===== src/rtl/bist_analyzer_pkg.sv =====
// Shared constants and types for the BIST response analyzer.
// Holds state encoding, default polynomials and the golden pattern count.
package bist_analyzer_pkg;

    localparam int N_MAX = 8;
    localparam int M_MAX = 9;
    localparam int EXP_PATTERNS_DEF = N_MAX * (M_MAX + 1);

    localparam logic [7:0] LFSR_POLY_DEF = 8'hB8;
    localparam logic [7:0] LFSR_SEED_DEF = 8'h01;
    localparam logic [7:0] MISR_POLY_DEF = 8'hB8;
    localparam logic [7:0] GOLDEN_SIG_DEF = 8'h00;

    typedef enum logic [1:0] {
        IDLE    = 2'd0,
        CAPTURE = 2'd1,
        CHECK   = 2'd2,
        DONE    = 2'd3
    } state_e;

    typedef struct packed {
        logic done;
        logic pass;
        logic fail;
        logic aborted;
    } verdict_t;

endpackage


===== src/rtl/bist_analyzer_if.sv =====
// Controller-side and CUT-side signals of the BIST analyzer.
// master drives the controller flags and CUT response; slave is the analyzer.
interface bist_analyzer_if #(
    parameter int WIDTH = 8,
    parameter int CNT_W = 8
);

    logic             running;
    logic             test_en;
    logic             bist_end;
    logic [WIDTH-1:0] cut_resp;
    logic [WIDTH-1:0] pattern;
    logic [WIDTH-1:0] signature;
    logic [CNT_W-1:0] pat_count;
    logic             done;
    logic             pass;
    logic             fail;
    logic             aborted;

    modport master (
        output running, test_en, bist_end, cut_resp,
        input  pattern, signature, pat_count,
        input  done, pass, fail, aborted
    );

    modport slave (
        input  running, test_en, bist_end, cut_resp,
        output pattern, signature, pat_count,
        output done, pass, fail, aborted
    );

endinterface


===== src/rtl/bist_analyzer_lfsr_galois.sv =====
// Galois shift register with seed load and XOR data input.
// Right shift serves as pattern LFSR; left shift with data_i serves as MISR.
module lfsr_galois #(
    parameter int WIDTH        = 8,
    parameter bit SHIFT_LEFT   = 1'b0,
    parameter bit NONZERO_SEED = 1'b1
) (
    input  logic             clk,
    input  logic             reset,
    input  logic             load_i,
    input  logic             enable_i,
    input  logic [WIDTH-1:0] seed_i,
    input  logic [WIDTH-1:0] poly_i,
    input  logic [WIDTH-1:0] data_i,
    output logic [WIDTH-1:0] value_o
);

    logic [WIDTH-1:0] value_q;
    logic [WIDTH-1:0] value_d;
    logic [WIDTH-1:0] seed_eff;
    logic [WIDTH-1:0] base;

    // A zero seed would lock a pure LFSR at zero forever.
    always_comb begin
        seed_eff = seed_i;
        if (NONZERO_SEED && (seed_i == '0)) begin
            seed_eff = {{(WIDTH-1){1'b0}}, 1'b1};
        end
    end

    always_comb begin
        base    = load_i ? seed_eff : value_q;
        value_d = base;
        if (enable_i) begin
            if (SHIFT_LEFT) begin
                value_d = {base[WIDTH-2:0], 1'b0}
                        ^ (base[WIDTH-1] ? poly_i : '0)
                        ^ data_i;
            end else begin
                value_d = (base >> 1)
                        ^ (base[0] ? poly_i : '0)
                        ^ data_i;
            end
        end
    end

    always_ff @(posedge clk) begin
        if (reset) begin
            value_q <= seed_eff;
        end else begin
            value_q <= value_d;
        end
    end

    assign value_o = value_q;

endmodule


===== src/rtl/bist_analyzer.sv =====
// BIST analyzer: LFSR pattern source, MISR compactor and pass/fail verdict.
// Follows the controller's running / test_en / bist_end handshake.
module bist_analyzer
    import bist_analyzer_pkg::*;
#(
    parameter int               WIDTH        = 8,
    parameter logic [WIDTH-1:0] LFSR_POLY    = WIDTH'(LFSR_POLY_DEF),
    parameter logic [WIDTH-1:0] LFSR_SEED    = WIDTH'(LFSR_SEED_DEF),
    parameter logic [WIDTH-1:0] MISR_POLY    = WIDTH'(MISR_POLY_DEF),
    parameter logic [WIDTH-1:0] GOLDEN_SIG   = WIDTH'(GOLDEN_SIG_DEF),
    parameter int               EXP_PATTERNS = EXP_PATTERNS_DEF,
    parameter int               CNT_W        = 8
) (
    input  logic             clk,
    input  logic             reset,
    bist_analyzer_if.slave   bus
);

    state_e           state_q;
    state_e           state_d;
    logic [CNT_W-1:0] cnt_q;
    logic [CNT_W-1:0] cnt_d;
    verdict_t         flags_q;
    verdict_t         flags_d;

    logic             lfsr_load;
    logic             lfsr_en;
    logic             misr_load;
    logic             misr_en;
    logic             verdict_ok;
    logic [WIDTH-1:0] lfsr_val;
    logic [WIDTH-1:0] misr_val;

    assign verdict_ok = (misr_val == GOLDEN_SIG)
                     && (cnt_q == CNT_W'(EXP_PATTERNS));

    always_comb begin
        state_d   = state_q;
        cnt_d     = cnt_q;
        flags_d   = flags_q;
        lfsr_load = 1'b0;
        lfsr_en   = 1'b0;
        misr_load = 1'b0;
        misr_en   = 1'b0;
        unique case (state_q)
            IDLE, DONE: begin
                lfsr_load = 1'b1;
                // Start edge also captures, so a run loses no first pattern.
                if (bus.running) begin
                    state_d   = CAPTURE;
                    flags_d   = '0;
                    misr_load = 1'b1;
                    lfsr_en   = bus.test_en;
                    misr_en   = bus.test_en;
                    cnt_d     = bus.test_en ? CNT_W'(1) : '0;
                end
            end
            CAPTURE: begin
                if (bus.bist_end) begin
                    state_d   = CHECK;
                    lfsr_load = 1'b1;
                end else if (!bus.running) begin
                    state_d   = DONE;
                    lfsr_load = 1'b1;
                    flags_d   = '{done: 1'b1, pass: 1'b0,
                                  fail: 1'b1, aborted: 1'b1};
                end else if (bus.test_en) begin
                    lfsr_en = 1'b1;
                    misr_en = 1'b1;
                    if (cnt_q != '1) begin
                        cnt_d = cnt_q + 1'b1;
                    end
                end
            end
            CHECK: begin
                state_d   = DONE;
                lfsr_load = 1'b1;
                flags_d   = '{done: 1'b1, pass: verdict_ok,
                              fail: !verdict_ok, aborted: 1'b0};
            end
            default: begin
                state_d = IDLE;
            end
        endcase
    end

    always_ff @(posedge clk) begin
        if (reset) begin
            state_q <= IDLE;
            cnt_q   <= '0;
            flags_q <= '0;
        end else begin
            state_q <= state_d;
            cnt_q   <= cnt_d;
            flags_q <= flags_d;
        end
    end

    lfsr_galois #(
        .WIDTH        (WIDTH),
        .SHIFT_LEFT   (1'b0),
        .NONZERO_SEED (1'b1)
    ) u_lfsr (
        .clk      (clk),
        .reset    (reset),
        .load_i   (lfsr_load),
        .enable_i (lfsr_en),
        .seed_i   (LFSR_SEED),
        .poly_i   (LFSR_POLY),
        .data_i   ('0),
        .value_o  (lfsr_val)
    );

    lfsr_galois #(
        .WIDTH        (WIDTH),
        .SHIFT_LEFT   (1'b1),
        .NONZERO_SEED (1'b0)
    ) u_misr (
        .clk      (clk),
        .reset    (reset),
        .load_i   (misr_load),
        .enable_i (misr_en),
        .seed_i   ('0),
        .poly_i   (MISR_POLY),
        .data_i   (bus.cut_resp),
        .value_o  (misr_val)
    );

    assign bus.pattern   = lfsr_val;
    assign bus.signature = misr_val;
    assign bus.pat_count = cnt_q;
    assign bus.done      = flags_q.done;
    assign bus.pass      = flags_q.pass;
    assign bus.fail      = flags_q.fail;
    assign bus.aborted   = flags_q.aborted;

endmodule


===== src/flat_wrapper.sv =====
// flat-port wrapper written by rule: the top's interface ports become plain ports
module bist_analyzer_flat import bist_analyzer_pkg::*;
#(
    parameter int               WIDTH        = 8,
    parameter logic [WIDTH-1:0] LFSR_POLY    = WIDTH'(LFSR_POLY_DEF),
    parameter logic [WIDTH-1:0] LFSR_SEED    = WIDTH'(LFSR_SEED_DEF),
    parameter logic [WIDTH-1:0] MISR_POLY    = WIDTH'(MISR_POLY_DEF),
    parameter logic [WIDTH-1:0] GOLDEN_SIG   = WIDTH'(GOLDEN_SIG_DEF),
    parameter int               EXP_PATTERNS = EXP_PATTERNS_DEF,
    parameter int               CNT_W        = 8
)
  (clk, reset, bus_running, bus_test_en, bus_bist_end, bus_cut_resp, bus_pattern, bus_signature, bus_pat_count, bus_done, bus_pass, bus_fail, bus_aborted);
  bist_analyzer_if #(.WIDTH(WIDTH), .CNT_W(CNT_W)) bus_i ();
  input  logic clk;
  input  logic reset;
  input wire logic [$bits(bus_i.running)-1:0] bus_running;
  input wire logic [$bits(bus_i.test_en)-1:0] bus_test_en;
  input wire logic [$bits(bus_i.bist_end)-1:0] bus_bist_end;
  input wire logic [$bits(bus_i.cut_resp)-1:0] bus_cut_resp;
  output wire logic [$bits(bus_i.pattern)-1:0] bus_pattern;
  output wire logic [$bits(bus_i.signature)-1:0] bus_signature;
  output wire logic [$bits(bus_i.pat_count)-1:0] bus_pat_count;
  output wire logic [$bits(bus_i.done)-1:0] bus_done;
  output wire logic [$bits(bus_i.pass)-1:0] bus_pass;
  output wire logic [$bits(bus_i.fail)-1:0] bus_fail;
  output wire logic [$bits(bus_i.aborted)-1:0] bus_aborted;
  assign bus_i.running = bus_running;
  assign bus_i.test_en = bus_test_en;
  assign bus_i.bist_end = bus_bist_end;
  assign bus_i.cut_resp = bus_cut_resp;
  assign bus_pattern = bus_i.pattern;
  assign bus_signature = bus_i.signature;
  assign bus_pat_count = bus_i.pat_count;
  assign bus_done = bus_i.done;
  assign bus_pass = bus_i.pass;
  assign bus_fail = bus_i.fail;
  assign bus_aborted = bus_i.aborted;
  bist_analyzer #(.WIDTH(WIDTH), .LFSR_POLY(LFSR_POLY), .LFSR_SEED(LFSR_SEED), .MISR_POLY(MISR_POLY), .GOLDEN_SIG(GOLDEN_SIG), .EXP_PATTERNS(EXP_PATTERNS), .CNT_W(CNT_W)) u_core (.clk(clk), .reset(reset), .bus(bus_i));
endmodule

===== config.mk =====
export PLATFORM = asap7
export DESIGN_NAME = bist_analyzer_flat
export DESIGN_NICKNAME = d
export VERILOG_FILES = /design/src/rtl/bist_analyzer_pkg.sv /design/src/rtl/bist_analyzer_if.sv /design/src/rtl/bist_analyzer_lfsr_galois.sv /design/src/rtl/bist_analyzer.sv /design/src/flat_wrapper.sv
export SDC_FILE = /design/constraint.sdc
export NUM_CORES = 1
export LEC_CHECK = 0
export BUFFER_PORTS_ARGS = -buffer_cell BUFx2_ASAP7_75t_R
export CORE_UTILIZATION = 40
export CORNER = BC
export CTS_CLUSTER_SIZE = 10
export DETAILED_ROUTE_END_ITERATION = 12
export PLACE_DENSITY = 0.62
export SLEW_MARGIN = 5
export SYNTH_ARGS = -nofsm -noshare
export SYNTH_HDL_FRONTEND = slang
export SYNTH_SLANG_ARGS = --single-unit
export TNS_END_PERCENT = 5

===== constraint.sdc =====
# times in ps, capacitances in fF
create_clock -name clk -period 220 [get_ports clk]
set_clock_uncertainty 15 [all_clocks]
set_input_delay 44 -clock clk [delete_from_list [all_inputs] [get_ports clk]]
set_output_delay 44 -clock clk [all_outputs]
set_load 5 [all_outputs]

After elaboration in Yosys (flattened, before gate mapping)
Cells that the tools add are included.

Add/sub/neg operators: 1. Equal/unequal tests: 12. Multiplexer cells: 31. Bitwise logic cells: 3. Reductions and logical operators: 10.

Operator list (number): two-way mux 8 bit (11); case mux 8 bit (2 select lines) (1); bitwise XOR 8 bit (2); two-way mux 4 bit (3); case mux 4 bit (3 select lines) (1); != test 2 bit, second input constant (5); two-way mux 1 bit (9); adder 8 x 1 -> 8 bit, second input constant (1); equality test 8 x 7 -> 1 bit, second input constant (1); zero test 8 bit (1); != test 8 bit, second input constant (1); bitwise XOR 7 x 8 -> 8 bit (1); two-way mux 2 bit (3); case mux 2 bit (3 select lines) (1); AND reduction 6 bit (1); equality test 2 bit, second input constant (2); case mux 1 bit (2 select lines) (2); != test 3 bit, second input constant (1); AND reduction 3 bit (1); OR reduction 3 bit (1); equality test 2 x 1 -> 1 bit, second input constant (1); zero test 2 bit (1); != test 2 x 1 -> 1 bit, second input constant (1); AND reduction 2 bit (1); other kinds (4) (4).

Register bits: 30. Input bits: 13. Output and inout bits: 28. Logic and storage cells: 65.

Depth between registers and ports, before layout
Gate-level depths: netlist of run 1.

Word-level depth: 8. Gate-level depth with buffers: 6. Gate-level depth less buffers: 5.

By module
From an unflattened synthesis of run 1, not the netlist that was laid out.

Cell total of the unflattened synthesis: 294. Area total of the unflattened synthesis: 35.444 µm².

Modules (own cells, without submodules): bist_analyzer (times used 1, cells an instance 112, area an instance 13.137 µm², seq. area each 4.082 µm²); lfsr_galois at u_core.u_lfsr (times used 1, cells an instance 97, area an instance 11.868 µm², seq. area each 2.333 µm²); lfsr_galois at u_core.u_misr (times used 1, cells an instance 85, area an instance 10.439 µm², seq. area each 2.333 µm²).

Worst setup path before layout of run 1
Ideal clock, no wire load.

Path type: register to register. Start: reg u_core.state_q[1]. End: reg u_core.u_misr.value_q[5], in the netlist u_core.u_misr.value_o[5]. Library setup time: 15.4 ps. Arrival time: 161.8 ps. Data required time: 189.6 ps. Path slack: 27.9 ps. Cell stages (with the launch flop): 7. Buffers on the path: 1. Clock period less this slack: 192.1 ps. Cell sequence: DFFHQNx1 -> BUFx3 -> INVx2 -> OR4x1 -> AO21x1 -> AO21x1 -> AOI21x1.

Longest elaborated chain between the ends: 8. Elaborated cells on any way between the ends: 11. Classes of those cells: eq/ne: 2; mux: 5; bitwise: 2; reduce/logical: 2.

Ends and longest elaborated chain: from (decl) (line bist_analyzer.sv:19) `state_e state_q;`; from (signal assigned) (line bist_analyzer.sv:93) `state_q <= state_d;`; equality test 2 bit / zero test 2 bit (equally long branches) (line bist_analyzer.sv:45) `unique case (state_q)`; OR reduction 2 bit; two-way mux 1 bit (line bist_analyzer.sv:45); two-way mux 8 bit (line bist_analyzer_lfsr_galois.sv:32) `base = load_i ? seed_eff : value_q;`; two-way mux 8 bit (line bist_analyzer_lfsr_galois.sv:37) `^ (base[WIDTH-1] ? poly_i : '0)`; bitwise XOR 8 bit (line bist_analyzer_lfsr_galois.sv:37); bitwise XOR 8 bit (line bist_analyzer_lfsr_galois.sv:38) `^ data_i;`; two-way mux 8 bit * (line bist_analyzer_lfsr_galois.sv:34) `if (enable_i) begin`; to (signal assigned) (line bist_analyzer_lfsr_galois.sv:51) `value_q <= value_d;`; to (decl) (line bist_analyzer_lfsr_galois.sv:18) `logic [WIDTH-1:0] value_q;`.

Every way passes the cells marked *; elsewhere a longest branch is shown, timed or not. A chain may end at the register's enable or synchronous reset.

Final worst setup path of run 1
Start: reg u_core.state_q[0]. End: reg u_core.u_misr.value_q[2], in the netlist u_core.u_misr.value_o[2].

Longest elaborated chain between the ends: 7. Elaborated cells on any way between the ends: 10. Classes of those cells: eq/ne: 2; mux: 4; bitwise: 2; reduce/logical: 2.

Ends and longest elaborated chain (line): equality test 2 bit / zero test 2 bit (equally long branches) (bist_analyzer.sv:45); OR reduction 2 bit; two-way mux 1 bit (bist_analyzer.sv:45); two-way mux 8 bit (bist_analyzer_lfsr_galois.sv:32); bitwise XOR 8 bit (bist_analyzer_lfsr_galois.sv:37); bitwise XOR 8 bit (bist_analyzer_lfsr_galois.sv:38); two-way mux 8 bit * (bist_analyzer_lfsr_galois.sv:34).

Marked as above.

==> reports/qor.yml, run 1 <==
yosys:
  ys.warnings.count: 1
  yosysSeqAreaShare_pct: 34.0
  ys_seq_elements: 30
  syn-num-nets: 227
  avgSynthCellArea_um2: 0.120
  syn_inst: 214
  syn-cell-area_um2: 25.7
  yosysUniqueCellTypes: 32
critical_path:
  crit_path_end_kind: "register"
  worstPathArrival_ps: 213
  cp_data_required_time_ps: 234
  max_stage_delay_ps: 59
  worstRegToRegCells: 5
  crit_buf_inv: 0
  worstPathMaxFanout: 8
  reg2reg_setup_slack_ps: 21
  reg2reg_to: "u_core.u_misr.value_o[2]"
  crit_slowest_cell: "DFFHQNx1"
  path_delay_family: "flip-flops"
  crit_chain: "XNOR2x1, AND2x4, OA21x2, AND2x4, AO32x1"
  crit_path_frequent_cell: "AND2x4"
  crit_start: "u_core.state_q[0]"
  crit_type: "register to register"
  start_kind: "register"
  regToRegStartpoint: "u_core.state_q[0]"
sta:
  setup_viol: 0
  slew_violations: 0
  layout_setup_ws_ps: 20.9
  fin_crit_sh_pct: 90.5
  rsz0062_at_grt: "false"
  final-hold-violation-count: 0
  min_period_ps: 199
  tightestPinTransition_ps: 86.3
  slew_headroom_pct: 73.0
  fin_tns_setup_ps: 0
  max_freq_mhz: 5020
final_layout:
  final_cell_mix: "BUFx2 (46), INVx1 (37), DFFHQNx1 (30), AO21x1 (27)"
  final_common_cell: "BUFx2"
  drive_gt1_share_pct: 40.8
  nets: 277
  n_antenna_cell: 0
  area_growth_syn_to_layout_pct: 21.9
  instances_no_fill: 323
  finish.utilization_pct: 50.4
grt:
  grt_pass1_vias: 1914
  grt_overflow: 0
  grt_max_degree: 18
  grt_pass1_wl_um: 873
  grt_usage_pct: 6.81
route:
  drt-wirelength-per-cell_um: 1.69
  dr_wl_m3_um: 251
  routed.top_layer: "M5"
  drt_iter0_markers: 23
  vias: 2023
  viasPerCell: 6.26
  ant_nets: 0
  wl_m2_um: 223
  drt-total-wl_um: 546
  wl_m4_um: 52
  firstDrtPassIters: 4
  drc: 0
clocking:
  h-tree-depth: 2
  cts_max_path_buffers: 2
  postCtsSetupBuffers: 0
  cts_buffers: 5
  cts_resized: 0
  clock-sinks: 30
  cts_tree: "done"
  cts_root_buf: "BUFx2"
  clk_pin_slew_worst_paths_ps: 23
  clk_latency_ps: 37
  holdBufCountCts: 0
power_and_ir_drop:
  power_density_mw_per_mm2: 16700
  irDropWorstVdd_mv: 3.68
  switchingPower_mw: 0.158
  intPower_mw: 0.366
  p_clk_share_pct: 29.0
  comb_power_share_pct: 27.2
  seq_power_share_pct: 43.7
  switching_share_pct: 30.2
  power_leakage_nw: 19.9
placed_design:
  place_ws_ps: 19.2
  place.port_buffers: 40
  place_inst: 315
  finalWeightedCongestion: 0.533
  dp_hpwl_um: 429
status:
  status: "complete, no violations"
flow_run:
  cap_violations: 0
floorplan:
  die-area_um2: 100
  die_w_um: 10.0
  ioPinCount: 41
  core_area_um2: 62.2
  rows: 29
  die_y_um: 10.0
  initial_core_util_pct: 41.4
min_path:
  whs_endpoint: "u_core.state_q[1]"
  worstHoldPathCells: 2
  hold_class: "primary input to register"
  hold_start: "reset"
-- registers in the layout, summed over array words and instances, names as in the netlist --
register               count
u_core.u_lfsr.value_o      8
u_core.bus.done            1
u_core.bus.aborted         1
u_core.u_misr.value_o      8
u_core.state_q             2
u_core.bus.pass            1
u_core.bus.fail            1
u_core.bus.pat_count       8
-- power by group through the flow --
| stage | logic (mW) | registers, mW | clock network [mW] |
|---|---|---|---|
| 6_report | 0.143 | 0.229 | 0.152 |
| 5_1_grt | 0.149 | 0.230 | 0.158 |
| 4_1_cts | 0.143 | 0.229 | 0.153 |
| 3_5_place_dp | 0.143 | 0.238 | 0 |
| 3_3_place_gp | 0.143 | 0.238 | 0 |
| 2_1_floorplan | 0.121 | 0.233 | 0 |
-- worst max path at each step --
stage | end | slack [ps] | cells after the start
6_report | u_core.u_misr.value_o[2] | 21 | 5
3_5_place_dp | u_core.u_misr.value_o[6] | 19 | 5
5_1_grt | u_core.u_misr.value_o[2] | 14 | 5
4_1_cts | bus_signature[7] | 21 | 2
3_3_place_gp | u_core.bus.pat_count[5] | 22 | 5
2_1_floorplan | u_core.u_misr.value_o[5] | 28 | 6
-- worst reg2reg max path, stage delays in order (launching register included) --
cell      delay (ps)
DFFHQNx1          59
XNOR2x1           33
AND2x4            25
OA21x2            23
AND2x4            19
AO32x1            20
-- cells in the mapped netlist --
cell       n  share of area (%)
AO21x1    27                9.2
AO211x2    1               0.91
NOR2x1    11                3.7
AND5x1     1               0.45
BUFx3      1               0.34
XOR2x2     1               0.62
OAI21x1    1               0.45
OA21x2    12                4.8
AND2x4     2                1.1
OR5x1      2               0.91
AND3x1     9                3.1
INVx1     37                6.3
BUFx2      6                1.7
AO221x1    2                1.1
OA211x2    7                3.2
AND2x2     5                1.7
BUFx6f     2                1.1
OR3x1      9                3.1
OR4x1      2               0.79
XNOR2x1    1               0.68
AOI211x1   1               0.68
NAND2x1    6                2.0
XNOR2x2   11                6.9
INVx2      1               0.23
INVx3      1               0.28
AND4x2     1               0.45
OR2x2      5                1.7
DFFHQNx1  30                 34
AO32x1     9                4.1
AND4x1     4                1.6
MAJx2      1               0.51
AOI21x1    5                2.3
-- metal layers --
| metal | vias up | GRT usage (%) |
|---|---|---|
| M6 | 0 | 0 |
| M4 | 27 | 3.10 |
| M5 | 0 | 1.91 |
| M1 | 829 | - |
| M2 | 1058 | 15.0 |
| M7 | - | 0 |
| M3 | 109 | 13.2 |
-- kinds of logic after synthesis --
logic type | Yosys count | share of synthesized area (%)
fa+ha+maj | 1 | 0.510
xor+xnor | 13 | 8.17
compound gates | 65 | 26.7
flops | 30 | 34.0
buf+inv | 48 | 9.98
simple gates | 57 | 20.6
-- per-stage QoR --
| step | power (mW) | hold slack [ps] | area, um2 |
|---|---|---|---|
| floorplan | 0.355 | 28.4 | 25.7 |
| CTS | 0.526 | 6.30 | 31.3 |
| detailed placement | 0.381 | 30.6 | 30.5 |
| global route | 0.537 | 5.22 | 31.3 |
| finish | 0.524 | 6.17 | 31.3 |
| global placement | 0.380 | 29.9 | 30.5 |
-- area by class of cell --
type                    instances  area [um2]
clock buffers                   8       0.787
fillers                       354        30.8
inverters                      39        1.75
multi-input cells             136        14.4
flip-flops and latches         30        8.75
well taps                      58        1.69
repair buffers                 52        3.97
(Power assumes the default switching activity.)
==> inputs of run 2 (changes only) <==
- PLACE_DENSITY: 0.62 -> 0.64
- clock period: 220 -> 160 ps (I/O delays scaled with it)
==> reports/qor.yml, run 2 (synthesized netlist as in run 1, its figures left out) <==
floorplan:
  initial_core_util_pct: 41.4  # unchanged
  die_w_um: 10.0  # unchanged
  ioPinCount: 41  # unchanged
  rows: 29  # unchanged
  core_area_um2: 62.2  # unchanged
  die_y_um: 10.0  # unchanged
  die-area_um2: 100  # unchanged
critical_path:
  worstPathArrival_ps: 199  # -14 ps
  endpoint: "u_core.bus.pat_count[5]"
  regToRegStartpoint: "u_core.bus.pat_count[1]"
  crit_start: "u_core.bus.pat_count[1]"
  crit_path_end_kind: "register"
  reg2reg_setup_slack_ps: -24  # -45 ps
  start_kind: "register"
  worstRegToRegCells: 5  # unchanged
  cp_data_required_time_ps: 175  # -59 ps
  worstPathMaxFanout: 5  # -3
  crit_type: "register to register"
  reg2reg_to: "u_core.bus.pat_count[5]"
route:
  drt-total-wl_um: 594  # +8.8%
  dr_wl_m3_um: 279  # +11%
  firstDrtPassIters: 4  # unchanged
  wl_m2_um: 227  # +1.8%
  routed.top_layer: "M5"
  drc: 0  # unchanged
  viasPerCell: 6.28  # +0.21%
  drt_iter0_markers: 26  # +13%
  vias: 2272  # +12%
  wl_m4_um: 65  # +25%
  drt-wirelength-per-cell_um: 1.64  # -2.9%
  ant_nets: 0  # unchanged
sta:
  fin_tns_setup_ps: -598  # -598 ps
  min_period_ps: 184  # -14.6 ps
  tightestPinTransition_ps: 38.1  # -48.1 ps
  slew_headroom_pct: 88.1  # +15 points
  final-hold-violation-count: 0  # unchanged
  fin_crit_sh_pct: 115  # +25 points
  rsz0062_at_grt: "true"
  setup_viol: 44  # +44
  finalHoldWorstSlack_ps: 6.37  # +0.198 ps
  layout_setup_ws_ps: -24.5  # -45.4 ps
  slew_violations: 0  # unchanged
  max_freq_mhz: 5420  # +7.9%
final_layout:
  final_common_cell: "BUFx3"
  multiInputGateArea_um2: 14.7  # +2.2%
  instances_no_fill: 362  # +12%
  nets: 318  # +15%
  final_cell_mix: "BUFx3 (54), DFFHQNx1 (28), AO21x1 (25), INVx1 (23), BUFx2 (23)"
  n_antenna_cell: 0  # unchanged
  fillers: 344  # -2.8%
  area_growth_syn_to_layout_pct: 42.6
  drive_gt1_share_pct: 54.3  # +14 points
  area.sequential_um2: 8.78  # +0.33%
clocking:
  clk_latency_ps: 37  # about the same
  cts_max_path_buffers: 2  # unchanged
  cts_root_buf: "BUFx2"
  cts_tree: "done"
  h-tree-depth: 2  # unchanged
  cts_buffers: 5  # unchanged
  clock-sinks: 30  # unchanged
  clk_pin_slew_worst_paths_ps: 21  # -2 ps
power_and_ir_drop:
  power_leakage_nw: 27.2  # +36%
  switching_share_pct: 31.1  # +0.92 points
  comb_power_share_pct: 35.8  # +8.6 points
  intPower_mw: 0.501  # +37%
  seq_power_share_pct: 43.1  # -0.6 points
  switchingPower_mw: 0.226  # +43%
  irDropWorstVdd_mv: 4.40  # +20%
  p_clk_share_pct: 21.1  # -7.9 points
  power_density_mw_per_mm2: 19800  # +19%
placed_design:
  place_ws_ps: -34.3  # -53.6 ps
  finalWeightedCongestion: 0.524  # -1.8%
  place_inst: 350  # +11%
  place.port_buffers: 40  # unchanged
  dp_hpwl_um: 459  # +7.0%
grt:
  grt_usage_pct: 7.58  # +0.77 points
  grt_overflow: 0  # unchanged
  grt_pass1_wl_um: 962  # +10%
  grt_max_degree: 11  # -7
  grt_pass1_vias: 2131  # +11%
min_path:
  hold_start: "bus_cut_resp[0]"
  hold_class: "primary input to register"
status:
  violations: "negative setup slack"
  status: "complete, but fails checks"
flow_run:
  cap_violations: 0  # unchanged
-- run 2: area by class of cell --
cell class              instances  area share [%]
clock buffers                   6            1.31
well taps                      58            4.61
flip-flops and latches         30            23.9
multi-input cells             137            40.1
repair buffers                 92            24.4
inverters                      39            5.57
-- run 2: per-layer routing --
| metal | global-route usage (%) | vias up |
|---|---|---|
| M4 | 2.98 | 26 |
| M1 | - | 912 |
| M5 | 2.21 | 0 |
| M7 | 0 | - |
| M2 | 16.7 | 1187 |
| M6 | 0 | 0 |
| M3 | 15.0 | 147 |
-- run 2: critical path, cell delays in order (launching register included) --
cell	delay [ps]
DFFHQNx1	40
OR5x1	44
NOR2x1	16
AO211x2	29
OA21x2	19
OA21x2	15
-- run 2: how the worst min path moves through the flow --
stage                     slack [ps]  cells after the start                  endpoint
after global routing               4                      3  u_core.u_misr.value_o[0]
after CTS                          6                      3  u_core.u_misr.value_o[0]
after detailed placement          31                      2  u_core.u_lfsr.value_o[3]
after global placement            30                      2  u_core.u_lfsr.value_o[3]
after floorplan                   28                      1   u_core.bus.pat_count[7]
final                              6                      3  u_core.u_misr.value_o[0]
-- run 2: power groups by stage --
stage | Combinational, mW | Sequential (mW) | Clock, mW
finish | 0.260 | 0.313 | 0.153
global route | 0.269 | 0.314 | 0.164
CTS | 0.257 | 0.313 | 0.155
detailed placement | 0.235 | 0.324 | 0
global placement | 0.234 | 0.324 | 0
floorplan | 0.168 | 0.321 | 0
-- run 2: per-stage QoR --
step	instance area, um2	util [%]	power, mW
global placement	33.8	54.3	0.558
floorplan	25.8	-	0.489
finish	36.7	59.0	0.727
global route	36.7	59.0	0.747
detailed placement	33.8	54.3	0.560
CTS	36.4	58.5	0.725
-- run 2: timing repair --
| action | CTS | global route |
|---|---|---|
| pin swaps | 16 | 7 |
| endpoints found under the hold margin | 1 | 0 |
| gates resized for setup | 71 | 11 |
| hold buffers | 1 | 0 |
| setup endpoints to repair | 45 | 51 |
| cloned | 1 | 0 |
| setup buffers | 3 | 1 |
==> inputs of run 3 (changes only) <==
- BUFFER_PORTS_ARGS: -buffer_cell BUFx2_ASAP7_75t_R -> default
- DONT_BUFFER_PORTS: default -> 1
- HOLD_SLACK_MARGIN: default -> 12.0
- PLACE_DENSITY: 0.64 -> 0.58
==> reports/qor.yml, run 3 (synthesized netlist as in run 1, its figures left out) <==
route:
  viasPerCell: 6.43  # +2.4%
  vias: 2237  # -1.5%
  wl_m2_um: 246  # +8.4%
  firstDrtPassIters: 3  # -1
  drt-wirelength-per-cell_um: 1.79  # +9.3%
  drt-total-wl_um: 624  # +5.1%
  ant_nets: 0  # unchanged
  drt_iter0_markers: 35  # +35%
  wl_m4_um: 61  # -6.2%
  dr_wl_m3_um: 295  # +5.7%
  drc: 0  # unchanged
critical_path:
  crit_path_end_kind: "register"
  regToRegStartpoint: "u_core.state_q[0]"
  crit_type: "register to register"
  crit_start: "u_core.state_q[0]"
  reg2reg_to: "u_core.bus.pat_count[5]"
  crit_slowest_cell: "DFFHQNx2"
  reg2reg_setup_slack_ps: -24  # about the same
  max_stage_delay_ps: 56  # +12 ps
  worstPathMaxFanout: 5  # unchanged
  cp_data_required_time_ps: 174  # about the same
  worstRegToRegCells: 5  # unchanged
  start_kind: "register"
  crit_chain: "INVx3, AND4x2, OA211x2, AND4x1, OA21x2"
  endpoint: "u_core.bus.pat_count[5]"
  worstPathArrival_ps: 198  # about the same
power_and_ir_drop:
  power_leakage_nw: 25.0  # -8.1%
  power_density_mw_per_mm2: 21800  # +10%
  irDropWorstVdd_mv: 4.21  # -4.2%
  total_power_mw: 0.765  # +5.2%
final_layout:
  finish.utilization_pct: 56.4  # -2.6 points
  n_antenna_cell: 0  # unchanged
  area.sequential_um2: 8.79  # +0.17%
  drive_gt1_share_pct: 53.1  # -1.2 points
  area_growth_syn_to_layout_pct: 36.3
  final_cell_mix: "BUFx3 (40), BUFx2 (31), DFFHQNx1 (27), AO21x1 (24), INVx1 (22)"
  final_common_cell: "BUFx3"
  postLayoutCellArea_um2: 35.0  # -4.4%
  nets: 302  # -5.0%
  fillers: 346  # +0.58%
  multiInputGateArea_um2: 14.7  # about the same
flow_run:
  cap_violations: 0  # unchanged
sta:
  fin_crit_sh_pct: 115  # -0.57 points
  slew_headroom_pct: 87.9  # -0.18 points
  tightestPinTransition_ps: 38.7  # +0.573 ps
  max_freq_mhz: 5450  # +0.50%
  min_period_ps: 184  # -0.915 ps
  setup_viol: 36  # -18%
  rsz0062_at_grt: "true"
  finalHoldWorstSlack_ps: -28.5  # -34.9 ps
  final-hold-violation-count: 12  # +12
  slew_violations: 0  # unchanged
  layout_setup_ws_ps: -23.6  # +0.915 ps
floorplan:
  core_area_um2: 62.2  # unchanged
  die_w_um: 10.0  # unchanged
  rows: 29  # unchanged
  initial_core_util_pct: 41.4  # unchanged
  ioPinCount: 41  # unchanged
  die_y_um: 10.0  # unchanged
  die-area_um2: 100  # unchanged
placed_design:
  dp_hpwl_um: 432  # -6.0%
  place.port_buffers: 0  # -100%
  finalWeightedCongestion: 0.555  # +5.9%
  place_area_um2: 30.7  # -9.1%
  place_ws_ps: -33.6  # +0.770 ps
grt:
  grt_use_m3_pct: 15.6  # +0.63 points
  grt_overflow: 0  # unchanged
  m2_usage_pct: 17.3  # +0.65 points
  grt_usage_pct: 7.89  # +0.31 points
  grt_pass1_wl_um: 992  # +3.1%
  grt_busiest_layer: "M2"
  grt_use_m4_pct: 3.02  # +0.041 points
  grt_pass1_vias: 2097  # -1.6%
  grt_max_degree: 18  # +7
clocking:
  clock-sinks: 30  # unchanged
  cts_tree: "done"
  clk_latency_ps: 37  # about the same
  cts_max_path_buffers: 2  # unchanged
  clk_pin_slew_worst_paths_ps: 23  # +3 ps
  h-tree-depth: 2  # unchanged
  cts_buffers: 5  # unchanged
  cts_root_buf: "BUFx2"
status:
  status: "complete, but fails checks"
  violations: "negative hold slack, negative setup slack"
min_path:
  hold_class: "primary input to register"
==> run 3: changes by cell type in the layout (fill, tap and decap cells not counted), moves of 2 or more <==
cell    previous run  this run
BUFx2             23        31
BUFx3             54        40
BUFx6f            20        11
INVx2             11         9
INVx3              3         6
==> run 3: worst min path at each step <==
stage                       startpoint                        to  slack (ps)  cells past startpoint
3_5_place_dp                     reset  u_core.u_lfsr.value_o[3]          14                      1
6_report                         reset  u_core.u_lfsr.value_o[4]         -29                      1
5_1_grt                          reset  u_core.u_lfsr.value_o[3]         -31                      1
4_1_cts                          reset  u_core.u_lfsr.value_o[3]         -29                      1
3_3_place_gp                     reset  u_core.u_lfsr.value_o[5]          14                      1
2_1_floorplan  u_core.bus.pat_count[7]   u_core.bus.pat_count[7]          28                      1
==> run 3: critical path: cells and delay by family (launching register included) <==
| family | cells | cell delay [ps] |
|---|---|---|
| DFF | 1 | 56 |
| and+or+nand+nor | 2 | 53 |
| AOI/OAI and AO/OA | 2 | 40 |
| buffers and inverters | 1 | 10 |
==> run 3: per-stage QoR <==
stage,TNS (ps),cells
6_report,-546,348
5_1_grt,-691,348
4_1_cts,-546,345
3_5_place_dp,-659,309
3_3_place_gp,-653,309
2_1_floorplan,-567,214
==> run 3: layer usage <==
metal,vias to the layer above,share of wire [%]
M1,882,-
M2,1189,39
M3,138,47
M4,28,9.8
M5,0,3.4
M6,0,0
M7,-,0
==> run 3: final cells by class <==
| type | instances | area share [%] |
|---|---|---|
| clock buffers | 8 | 2.25 |
| inverters | 39 | 6.03 |
| multi-input cells | 137 | 42.0 |
| flip-flops and latches | 30 | 25.1 |
| well taps | 58 | 4.83 |
| repair buffers | 76 | 19.8 |
==> run 3: where the power goes <==
group          switching (mW)  internal (mW)
Combinational           0.111          0.131
Clock                   0.102          0.107
Sequential             0.0129          0.301
==> run 3: what timing repair did <==
item / CTS / global route
hold endpoints to repair: 26 / 24
resized for setup: 35 / 15
cloned: 1 / 0
pin swaps: 11 / 8
hold buffers: 22 / 3
setup buffers: 5 / 0
endpoints found under the setup margin: 42 / 43
